==> src/rtl/cache_mem_arbiter_pkg.sv <==
// Shared types for the cache/RAM arbiter: word and RAM handshake types, arbiter
// states, and the dcache address field layout used to build block base addresses.
package cache_mem_arbiter_pkg;
  localparam int WORD_W     = 32;
  localparam int DBLK_W     = 1;
  localparam int DBLK_WORDS = 2**DBLK_W;
  localparam int BYT_W      = 2;
  localparam int IDX_W      = 3;
  localparam int TAG_W      = WORD_W - IDX_W - DBLK_W - BYT_W;

  typedef logic [WORD_W-1:0] word_t;

  typedef enum logic [1:0] {
    FREE   = 2'd0,
    BUSY   = 2'd1,
    ACCESS = 2'd2,
    ERROR  = 2'd3
  } ramstate_t;

  typedef enum logic [2:0] {
    IDLE, IRD, DRD0, DRD1, DWR0, DWR1, IDONE, DDONE
  } memarb_state_t;

  typedef struct packed {
    logic [TAG_W-1:0]  tag;
    logic [IDX_W-1:0]  idx;
    logic [DBLK_W-1:0] blkoff;
    logic [BYT_W-1:0]  bytoff;
  } dcachef_t;

  localparam word_t WORD_BYTES = word_t'(4);

  // States that own the RAM port and drive exactly one strobe.
  function automatic logic is_active(input memarb_state_t s);
    return (s == IRD) || (s == DRD0) || (s == DRD1) || (s == DWR0) || (s == DWR1);
  endfunction
endpackage

==> src/rtl/cache_mem_arbiter.sv <==
// Single-port RAM arbiter between icache (1-word refills) and dcache (2-word
// fills/writebacks). All RAM-side signals and load data are registered.
module cache_mem_arbiter
  import cache_mem_arbiter_pkg::*;
#(
  parameter int ADDR_W    = 32,
  parameter int BLK_WORDS = 2
) (
  input  logic                         CLK,
  input  logic                         RST,
  input  logic                         iREN,
  input  logic [ADDR_W-1:0]            iaddr,
  output logic                         iwait,
  output word_t                        iload,
  input  logic                         dREN,
  input  logic                         dWEN,
  input  logic [ADDR_W-1:0]            daddr,
  input  word_t [BLK_WORDS-1:0]        dstore,
  output logic                         dwait,
  output word_t [BLK_WORDS-1:0]        dload,
  output logic                         ramREN,
  output logic                         ramWEN,
  output logic [ADDR_W-1:0]            ramaddr,
  output word_t                        ramstore,
  input  word_t                        ramload,
  input  ramstate_t                    ramstate,
  output logic                         ram_err
);

  memarb_state_t         state, state_n;
  logic                  ren_n, wen_n, err_n, last_d, last_d_n;
  word_t                 addr_n, store_n, iload_n, base_q, base_n, dhi_q, dhi_n;
  word_t [BLK_WORDS-1:0] dload_n;
  logic                  grant_i, dreq;
  dcachef_t              dfield;
  word_t                 dbase;
  logic                  unused_offs;

  assign dfield      = dcachef_t'(daddr);
  assign dbase       = {dfield.tag, dfield.idx, {(DBLK_W+BYT_W){1'b0}}};
  assign unused_offs = ^{dfield.blkoff, dfield.bytoff};

  // Dcache wins unless it was served last and the icache is waiting.
  assign dreq    = dREN | dWEN;
  assign grant_i = iREN & (last_d | ~dreq);

  assign iwait = ~(state == IDONE);
  assign dwait = ~(state == DDONE);

  always_comb begin
    state_n  = state;
    ren_n    = ramREN;
    wen_n    = ramWEN;
    addr_n   = ramaddr;
    store_n  = ramstore;
    iload_n  = iload;
    dload_n  = dload;
    base_n   = base_q;
    dhi_n    = dhi_q;
    last_d_n = last_d;
    err_n    = ram_err;

    unique case (state)
      IDLE: begin
        if (grant_i) begin
          state_n = IRD;
          ren_n   = 1'b1;
          addr_n  = iaddr;
        end else if (dWEN) begin
          // A combined read+write request is a writeback; the fill comes later.
          state_n = DWR0;
          wen_n   = 1'b1;
          base_n  = dbase;
          addr_n  = dbase;
          store_n = dstore[0];
          dhi_n   = dstore[1];
        end else if (dREN) begin
          state_n = DRD0;
          ren_n   = 1'b1;
          base_n  = dbase;
          addr_n  = dbase;
        end
      end
      IRD: if (ramstate == ACCESS) begin
        iload_n = ramload;
        ren_n   = 1'b0;
        state_n = IDONE;
      end
      DRD0: if (ramstate == ACCESS) begin
        dload_n[0] = ramload;
        addr_n     = base_q + WORD_BYTES;
        state_n    = DRD1;
      end
      DRD1: if (ramstate == ACCESS) begin
        dload_n[1] = ramload;
        ren_n      = 1'b0;
        state_n    = DDONE;
      end
      DWR0: if (ramstate == ACCESS) begin
        addr_n  = base_q + WORD_BYTES;
        store_n = dhi_q;
        state_n = DWR1;
      end
      DWR1: if (ramstate == ACCESS) begin
        wen_n   = 1'b0;
        state_n = DDONE;
      end
      IDONE: begin
        last_d_n = 1'b0;
        state_n  = IDLE;
      end
      DDONE: begin
        last_d_n = 1'b1;
        state_n  = IDLE;
      end
      default: state_n = IDLE;
    endcase

    // ERROR leaves state and strobes untouched, so the same word is retried.
    if (is_active(state) && (ramstate == ERROR))
      err_n = 1'b1;
  end

  always_ff @(posedge CLK or posedge RST) begin
    if (RST) begin
      state    <= IDLE;
      ramREN   <= 1'b0;
      ramWEN   <= 1'b0;
      ramaddr  <= '0;
      ramstore <= '0;
      iload    <= '0;
      dload    <= '0;
      base_q   <= '0;
      dhi_q    <= '0;
      last_d   <= 1'b0;
      ram_err  <= 1'b0;
    end else begin
      state    <= state_n;
      ramREN   <= ren_n;
      ramWEN   <= wen_n;
      ramaddr  <= addr_n;
      ramstore <= store_n;
      iload    <= iload_n;
      dload    <= dload_n;
      base_q   <= base_n;
      dhi_q    <= dhi_n;
      last_d   <= last_d_n;
      ram_err  <= err_n;
    end
  end

endmodule
==> config.mk <==
export PLATFORM = asap7
export DESIGN_NAME = cache_mem_arbiter
export DESIGN_NICKNAME = d
export VERILOG_FILES = /design/src/rtl/cache_mem_arbiter_pkg.sv /design/src/rtl/cache_mem_arbiter.sv
export SDC_FILE = /design/constraint.sdc
export NUM_CORES = 1
export LEC_CHECK = 0
export BUFFER_PORTS_ARGS = -buffer_cell BUFx2_ASAP7_75t_R
export CAP_MARGIN = 10
export CORE_ASPECT_RATIO = 0.6
export CORE_MARGIN = 1.5
export CORE_UTILIZATION = 51
export CORNER = TC
export DETAILED_ROUTE_END_ITERATION = 10
export GPL_ROUTABILITY_DRIVEN = 0
export GPL_TIMING_DRIVEN = 0
export PLACE_DENSITY = 0.78
export RECOVER_POWER = 25
export SLEW_MARGIN = 30
export SYNTH_ARGS = -nofsm -noshare
export SYNTH_HDL_FRONTEND = slang
export SYNTH_SLANG_ARGS = --single-unit
==> constraint.sdc <==
# times in ps, capacitances in fF
create_clock -name CLK -period 1230 [get_ports CLK]
set_clock_uncertainty 10 [all_clocks]
set_input_delay 246 -clock CLK [delete_from_list [all_inputs] [get_ports CLK]]
set_output_delay 246 -clock CLK [all_outputs]
set_load 1 [all_outputs]
Word level (Yosys, flattened, before mapping)
Cells that the tools add are included.
- reduce and logical (&&, ||, !) cells: 26
- bitwise logic cells: 7
- mux-type cells: 26
- add/subtract/negate cells: 1
- eq/ne operators: 21
- operators by type and width (operator ; count):
    2-to-1 mux 32 bit ; 7
    one-hot mux 32 bit (2 select lines) ; 2
    adder 32 x 3 -> 32 bit (second input constant) ; 1
    2-to-1 mux 3 bit ; 7
    one-hot mux 3 bit (6 select lines) ; 1
    == test 3 bit (second input constant) ; 4
    != test 2 bit (second input constant) ; 6
    AND reduction 4 bit ; 3
    nonzero test 2 bit ; 6
    AND reduction 3 bit ; 3
    OR reduction 2 bit ; 4
    == test 3 x 2 -> 1 bit (second input constant) ; 2
    2-to-1 mux 1 bit ; 6
    != test 2 x 1 -> 1 bit (second input constant) ; 3
    != test 3 bit (second input constant) ; 2
    one-hot mux 1 bit (2 select lines) ; 3
    AND reduction 2 bit ; 3
    AND reduction 5 bit ; 1
    == test 2 bit (second input constant) ; 2
    logical OR 1 bit ; 4
    != test 4 bit (second input constant) ; 1
    inverter 1 bit ; 4
    == test 3 x 1 -> 1 bit (second input constant) ; 1
    zero test 3 bit ; 1
    other kinds (3) ; 4
- output and inout port bits: 165
- word-level logic and storage cells: 93
- input bits: 167
- flip-flop bits (word level): 231

Longest topological paths before layout
Gate-level depths: netlist (run 1).
- depth in word-level cells: 6
- mapped depth: 7
- mapped depth without buffers: 4

Least setup slack after synthesis (run 1)
No wires, ideal clock.
- kind: in2reg
- from: input port iREN
- to: register ramaddr[0]
- setup time: 21.5 ps
- data arrival time: 408.3 ps
- path slack: 790.2 ps
- path buffers: 2
- required time: 1198.5 ps
- stages: 6
- cells stage by stage: BUFx6f > OR3x2 > NAND3x1 > AO31x2 > BUFx3 > AO32x1
- word-level cells in the longest chain between the ends: 3
- elaborated cells between the ends (all ways): 5
- classes of those cells: eq/ne: 1; mux: 2; bitwise: 1; reduce/logical: 1
- ends and longest elaborated chain (element ; line ; text):
    start, declared ; cache_mem_arbiter.sv:11 ; input logic iREN,
    AND 1 bit * ; cache_mem_arbiter.sv:45 ; assign grant_i = iREN & (last_d | ~dreq);
    != test 4 bit (no source line) or 2-to-1 mux 32 bit (tied branches) ; - ;
    AND reduction 3 bit (no source line) or one-hot mux 32 bit (2 select lines) (tied branches) ; - ;
    end signal, assigned ; cache_mem_arbiter.sv:141 ; ramaddr <= addr_n;
    end, declared ; cache_mem_arbiter.sv:23 ; output logic [ADDR_W-1:0] ramaddr,
Every way passes the cells marked *; elsewhere a longest branch is shown, timed or not.
A chain may end at the register's enable or synchronous reset.

==> impl_metrics.toml, run 1 <==
[cells_and_area]
area_growth_pct = 25.2
drive_above_1_share_pct = 39.8
design_area_um2 = 209
antenna_cells = 0
nets = 1870

[timing]
rsz0062_at_grt = "false"
min_period_ps = 585
fin_ws_ps = 645
hold_viol = 0
min_period_over_period_pct = 47.5
tightestPinTransition_ps = 198
fmax_ghz = 1.71
fin_setup_tns_ps = 0
slew_headroom_pct = 38.1
setup_viol = 0
maxSlewViolCount = 0

[die]
dieArea_um2 = 449
core.rowCount = 51
fp.dieW_um = 26.4
core_area_um2 = 321
start_util_pct = 52.0
die_h_um = 17.0
ioPinCount = 332

[global_routing]
first_global_vias = 11636
grt_max_degree = 43
grt_pass1_wl_um = 6680
grt_overflow = 0
grtUsageTotal_pct = 11.7

[placed_design]
post-place-ws_ps = 748
io_buffers = 326
hpwl_um = 3560
place_area_um2 = 206

[critical_path]
critPathMaxFanout = 41
setup.worst_path.start = "RST"
worst-path-buf-inv = 6
r2r_setup_slack_ps = 914
required_ps = 1317
cp_common_cell = "BUFx2"
critPathKind = "input port to async pin"
cp_top_family = "buffers and inverters"
end_kind = "async pin"
cp_slowest_stage_delay_ps = 113
critical_path.slowest_cell = "BUFx2"
crit_path_start_kind = "input port"
cp_cell_sequence = "BUFx2 > INVx1 > BUFx2 > BUFx2 > BUFx16f > BUFx16f"
r2r_start = "state[2]"
cp.arrival_ps = 672

[cts]
cts_buffers = 13
htreeDepth = 1
clk_latency_ps = 81
post-cts-setup-buffers = 0
cts_root_buffer = "BUFx8"
cts_sinks = 228
hold_buffers = 0
post_cts_resized = 0
cts.clk_slew.worst_paths_ps = 17
cts_tree = "done"
cts.path.max_buffers = 3

[synthesis]
synth_warnings = 1
synth.avg_cell_area_um2 = 0.148
synth_seq_cells = 228
async_flop_share_pct = 100
syn-cell-area_um2 = 167
synth.distinct_cells = 36
syn-instance-count = 1129
yosysSeqAreaShare_pct = 51.7
synth_flop_cell = "DFFASRHQNx1"

[routing]
via_count = 13080
drc = 0
route.m3.wl_um = 1950
wl_m2_um = 1580
first_pass_iters = 4
wl_m4_um = 626
ant_nets = 0
drtIter0Drc = 265
wirelength_um = 4470
wire_per_inst_um = 2.47
viasPerCell = 7.23

[power]
vdd_ir_drop_max_mv = 1.61
p_leak_uw = 0.151
power_density_nw_per_um2 = 5460

[hold_path]
min_from = "ramaddr[2]"
hold_path_class = "flop to flop"

[run_status]
outcome = "complete, no violations"

[flow_run]
cap_viol_max_count = 0
synthesized netlist by cell type (32+ instances only):
master,number,area (um^2)
BUFx2,37,2.70
INVx1,172,7.52
OA211x2,35,4.08
AOI21x1,62,7.23
AO32x1,32,3.73
AND2x2,32,2.80
OR3x1,34,2.97
OA21x2,159,16.2
DFFASRHQNx1,228,86.4
AO21x1,65,5.69
OAI21x1,33,3.85
NAND2x1,161,14.1
where the power goes:
part / switching (uW) / leakage (uW) / internal, uW / total [uW]
Sequential: 74.0 / 0.0432 / 386 / 460
Combinational: 254 / 0.101 / 280 / 534
Clock: 72.5 / 0.00691 / 75.5 / 148
Total: 400 / 0.151 / 742 / 1140
cell usage in the layout, fill, tap and decap left out, drive strengths merged:
master     count
TIEHI        228
AOI22          1
AO211          1
NAND2        161
OR2            2
AO33           1
OR3           35
AND3           2
INV          175
AO31           2
OA21         159
AOI21         62
OAI21         33
AO21          65
NOR2           3
BUF          439
AO22           1
AO32          32
AND2          32
DFFASRHQN    228
AND5           1
NAND3          2
OR5            3
AO221          1
AND4           1
OA211         35
OR4            3
through the flow:
step	power (uW)	utilization, %	std cells	hold slack (ps)
floorplan	844	-	1356	45.1
global placement	997	63.4	1784	47.2
detailed placement	1000	64.1	1790	47.4
CTS	1150	65.5	1810	46.9
global route	1180	65.1	1810	48.6
finish	1140	65.1	1810	46.5
cell families (layout without fill, tap and decap cells):
| logic type | Yosys count | after routing | synth area share, % |
|---|---|---|---|
| flops | 228 | 228 | 51.7 |
| other cells | 1 | 228 | 0.0262 |
| buf+inv | 262 | 614 | 9.82 |
| compound gates | 393 | 393 | 25.2 |
| simple gates | 245 | 245 | 13.2 |
final cells by class:
class | instances | area (um^2)
Timing Repair Buffer | 332 | 24.7
Clock inverter | 2 | 0.146
Sequential cell | 228 | 86.4
Tie cell | 228 | 9.97
Tap cell | 102 | 2.97
Buffer | 89 | 8.78
Fill cell | 1742 | 112
Clock buffer | 18 | 4.43
Inverter | 173 | 7.58
Multi-Input combinational cell | 638 | 64.2
flip-flops by register name (all words and copies together) (netlist names):
register and flops:
ramstore 32, ramWEN 1, ramREN 1, ramaddr 32, ram_err 1, dhi_q 32
state 3, last_d 1, dload 64, base_q 29, iload 32
path summary, 6_finish.rpt:
check                               end  cells after the start
max                           dhi_q[14]                      6
min                          ramaddr[2]                      1
min in group asynchronous     dload[11]                      2
min reg2reg                  ramaddr[2]                      1
max reg2reg                ramstore[10]                      6
max in group CLK                  dwait                      4
worst register-to-register path, stage delays in order (launching register included):
cell and delay [ps]:
DFFASRHQNx1 80, BUFx2 47, BUFx3 39, BUFx2 47, OAI21x1 15, OA211x2 41, AOI21x1 14
per-layer routing:
metal  vias up  track usage [%]  part of all wire [%]
M7           -                0                     0
M3        1185             21.6                    44
M1        4607                -                     -
M5           0             4.03                   6.9
M2        6997             28.3                    35
M4         291             4.20                    14
M6           0                0                     0
No activity file was read; power rests on OpenSTA's default activity.
==> inputs of run 2 (changes only) <==
Settings changed: CORE_UTILIZATION 51 to 49.
Clock period 1230 ps to 530 ps, I/O delays scaled along.
==> run 2 against run 1 <==
Net effect:
- the flow now finishes with violations (max-slew violations)
- non-clock buffer count shrank 3
- cell area rose by 0.26%
- combinational power grew 130%
- clock power rose by 150%
- via count decreased by 0.26%
- register-to-register slack got worse by 700 ps
- highest routed layer unchanged
==> impl_metrics.toml, run 2 (synthesized netlist as in run 1, its figures left out) <==
[timing]
min_period_over_period_pct = 79.3
holdWs_ps = 32.9
fin_ws_ps = 110
fin_setup_tns_ps = 0
rsz0062_at_grt = "false"
setup_viol = 0
min_period_ps = 420
tightestPinTransition_ps = 333
hold_viol = 0
maxSlewViolCount = 37
slew_headroom_pct = -4.08
fmax_ghz = 2.38

[routing]
first_pass_iters = 4
wl_m2_um = 1580
drtIter0Drc = 349
wirelength_um = 4430
drc = 0
wire_per_inst_um = 2.45
viasPerCell = 7.21
ant_nets = 0
via_count = 13046
wl_m4_um = 606
route.m3.wl_um = 1960

[critical_path]
cp.arrival_ps = 304
r2r_start = "state[2]"
end_kind = "primary output"
crit-reg2reg-capture = "iload[23]"
critPathMaxFanout = 10
required_ps = 414
r2r_setup_slack_ps = 218
critPathKind = "flop to primary output"
rr_worst_depth = 6
crit_path_start_kind = "flop"

[flow_run]
cap_viol_max_count = 0

[cells_and_area]
multi_input_area_um2 = 64.2
top_register = "dload"
fin_util_pct = 62.7
largest_reg_flops = 64
final_cell_mix = "BUFx2, DFFASRHQNx1, TIEHIx1"
antenna_cells = 0
nets = 1867
instances_no_fill = 1810
ff_latch_area_um2 = 86.4
fillers = 1764
drive_above_1_share_pct = 39.7
final_common_cell = "BUFx2"
area_growth_pct = 25.6

[global_routing]
grt_overflow = 0
grtUsageTotal_pct = 11.2
grt_pass1_wl_um = 6670
grt_max_degree = 72
first_global_vias = 11717

[hold_path]
hold_end = "ramaddr[0]"
min_from = "iaddr[0]"
hold_path_class = "input port to flop"
whs_path_depth = 2

[die]
core_area_um2 = 334
ioPinCount = 332
start_util_pct = 50.0
fp.dieW_um = 26.8
dieArea_um2 = 464
die_h_um = 17.3
core.rowCount = 52

[placed_design]
io_buffers = 326
post-place-ws_ps = 186
hpwl_um = 3500
post-place-cells = 1789

[cts]
cts_buffers = 13
htreeDepth = 1
hold_buffers = 0
cts_sinks = 228
cts.clk_slew.worst_paths_ps = 24
cts_tree = "done"
cts_root_buffer = "BUFx8"
cts.path.max_buffers = 3
clk_latency_ps = 82
post_cts_resized = 0
post-cts-setup-buffers = 0

[power]
power_density_nw_per_um2 = 12700
vdd_ir_drop_max_mv = 3.22
p_leak_uw = 0.152

[run_status]
violations = "max-slew violations"
outcome = "complete, but fails checks"
run 2: changes by cell type in the layout (fill, tap and decap cells not counted):
cell     change
BUFx10       +2
BUFx4f       +1
BUFx8        +1
INVx3        -2
BUFx16f      -2
BUFx2        -4
BUFx24       +2
run 2: where the power goes:
part / leakage, uW / internal, uW / switching, uW
Clock: 0.00761 / 196 / 170
Sequential: 0.0432 / 896 / 171
Combinational: 0.101 / 651 / 588
run 2: worst max-delay path by stage:
stage / from / end / slack, ps / cells past startpoint
after detailed placement: ramstate[1] / iload[23] / 186 / 7
after global routing: state[2] / dwait / 98 / 4
after floorplan: RST / base_q[10] / 109 / 1
after global placement: RST / iload[23] / -26 / 2
after CTS: state[2] / dwait / 107 / 4
final: state[2] / dwait / 110 / 4
run 2: per-layer routing:
layer	global-route usage [%]	vias to the layer above	share of wire [%]
M2	26.4	7002	36
M4	4.28	291	14
M7	0	-	0
M5	3.64	0	6.3
M6	0	0	0
M1	-	4602	-
M3	20.8	1151	44
run 2: final cells by class:
class / instances / share of cell area, %
flip-flops and latches: 228 / 41.2
multi-input cells: 638 / 30.6
repair buffers: 329 / 11.8
tie cells: 228 / 4.75
plain buffers: 89 / 4.21
inverters: 173 / 3.61
clock buffers: 21 / 2.39
well taps: 104 / 1.45
run 2: worst max-delay path: stages (launching register included):
cell	delay (ps)
DFFASRHQNx1	83
BUFx4f	38
BUFx2	42
OR3x1	36
BUFx2	22
run 2: metrics by stage:
| stage | power, uW | instance area, um^2 |
|---|---|---|
| after floorplan | 1950 | 177 |
| after global placement | 2300 | 204 |
| after detailed placement | 2320 | 205 |
| after CTS | 2680 | 210 |
| after global routing | 2760 | 210 |
| final | 2670 | 210 |
==> inputs of run 3 (changes only) <==
Settings changed: CORE_UTILIZATION 49 to 51.
Clock period 530 ps to 390 ps, I/O delays scaled along.
==> run 3 against run 2 <==
Net effect:
- the flow still finishes with violations (max-slew violations)
- combinational power up 35%
- worst setup slack got worse by 88 ps
- via count shrank 0.21%
- largest power group unchanged
==> impl_metrics.toml, run 3 (synthesized netlist as in run 1, its figures left out) <==
[cts]
hold_buffers = 0
cts_buffers = 13
post-cts-setup-buffers = 1
cts_tree = "done"
cts_sinks = 228
htreeDepth = 1
clk_latency_ps = 81
post_cts_resized = 0
cts.clk_slew.worst_paths_ps = 19
cts.path.max_buffers = 3
cts_root_buffer = "BUFx8"

[die]
core_area_um2 = 321
fp.dieW_um = 26.4
start_util_pct = 52.0
die_h_um = 17.0
dieArea_um2 = 449
core.rowCount = 51
ioPinCount = 332

[cells_and_area]
fillers = 1715
final_common_cell = "BUFx2"
nets = 1868
ff_latch_area_um2 = 86.4
instances_no_fill = 1807
area_growth_pct = 25.0
top_register = "dload"
drive_above_1_share_pct = 39.7
largest_reg_flops = 64
antenna_cells = 0
final_cell_mix = "BUFx2, DFFASRHQNx1, TIEHIx1"
multi_input_area_um2 = 64.2

[routing]
ant_nets = 0
wire_per_inst_um = 2.46
drtIter0Drc = 328
via_count = 13018
viasPerCell = 7.20
first_pass_iters = 4
wirelength_um = 4440
drc = 0

[timing]
min_period_over_period_pct = 94.4
fmax_ghz = 2.72
fin_setup_tns_ps = 0
maxSlewViolCount = 170
hold_viol = 0
min_period_ps = 368
tightestPinTransition_ps = 460
slew_headroom_pct = -43.8
rsz0062_at_grt = "false"
setup_viol = 0

[global_routing]
grt_pass1_wl_um = 6660
grt_max_degree = 87
use_m2_pct = 28.2
grtUsageTotal_pct = 11.7
use_m4_pct = 4.04
grt_overflow = 0
grtUsagem3_pct = 21.8
first_global_vias = 11656
grt_busiest_layer = "M2"

[critical_path]
end_kind = "primary output"
cp.arrival_ps = 280
cp_cell_sequence = "BUFx4f > BUFx2 > OR3x1 > BUFx2"
cp_top_family = "buffers and inverters"
worst-path-buf-inv = 3
critical_path.slowest_cell = "DFFASRHQNx1"
cp_slowest_stage_delay_ps = 66
critPathMaxFanout = 10
required_ps = 302
cp_common_cell = "BUFx2"
critPathKind = "flop to primary output"
crit_path_start_kind = "flop"

[placed_design]
post-place-cells = 1786
hpwl_um = 3530
io_buffers = 326

[power]
vdd_ir_drop_max_mv = 4.44
power_density_nw_per_um2 = 17300
p_leak_uw = 0.151

[hold_path]
hold_path_class = "input port to async pin"

[run_status]
violations = "max-slew violations"
outcome = "complete, but fails checks"

[flow_run]
cap_viol_max_count = 0
[run 3: worst paths after layout]
kind                              start  depth (start not counted)            to  slack [ps]
max                            state[2]                          4         dwait          22
min                                 RST                          2     dload[12]           2
max reg2reg                    state[0]                          7  ramstore[17]          83
min reg2reg                ramstore[15]                          1  ramstore[15]          47
max in group asynchronous           RST                          4   ramaddr[26]         119
min in group CLK             dstore[35]                          2      dhi_q[3]           5
[run 3: per-layer routing]
metal | routed length (um) | share of wire, %
M7 | 0 | 0
M6 | 0 | 0
M5 | 287 | 6.5
M4 | 643 | 14
M3 | 1960 | 44
M2 | 1550 | 35
[run 3: power breakdown]
part,leakage (uW),internal (uW),switching [uW]
logic,0.101,883,801
clock network,0.00697,240,229
registers,0.0432,1220,232
total,0.151,2340,1260
[run 3: through the flow]
step	power, uW	hold slack [ps]	worst slack, ps	area, um^2	util, %
after global routing	3730	0.690	8.07	209	65.0
after floorplan	2650	45.1	104	177	-
after global placement	3130	47.2	4.59	204	63.4
after detailed placement	3150	47.7	73.5	205	63.7
final	3600	2.26	21.8	209	65.0
after CTS	3610	3.67	21.7	209	65.2
[run 3: layout make-up]
class | count | share of cell area (%)
inverter | 173 | 3.70
tie | 228 | 4.78
sequential | 228 | 41.4
clock buffer | 17 | 2.12
timing repair buffer | 330 | 11.5
multi-input combinational | 638 | 30.7
clock inverter | 2 | 0.0768
buffer | 89 | 4.22
tap | 102 | 1.42
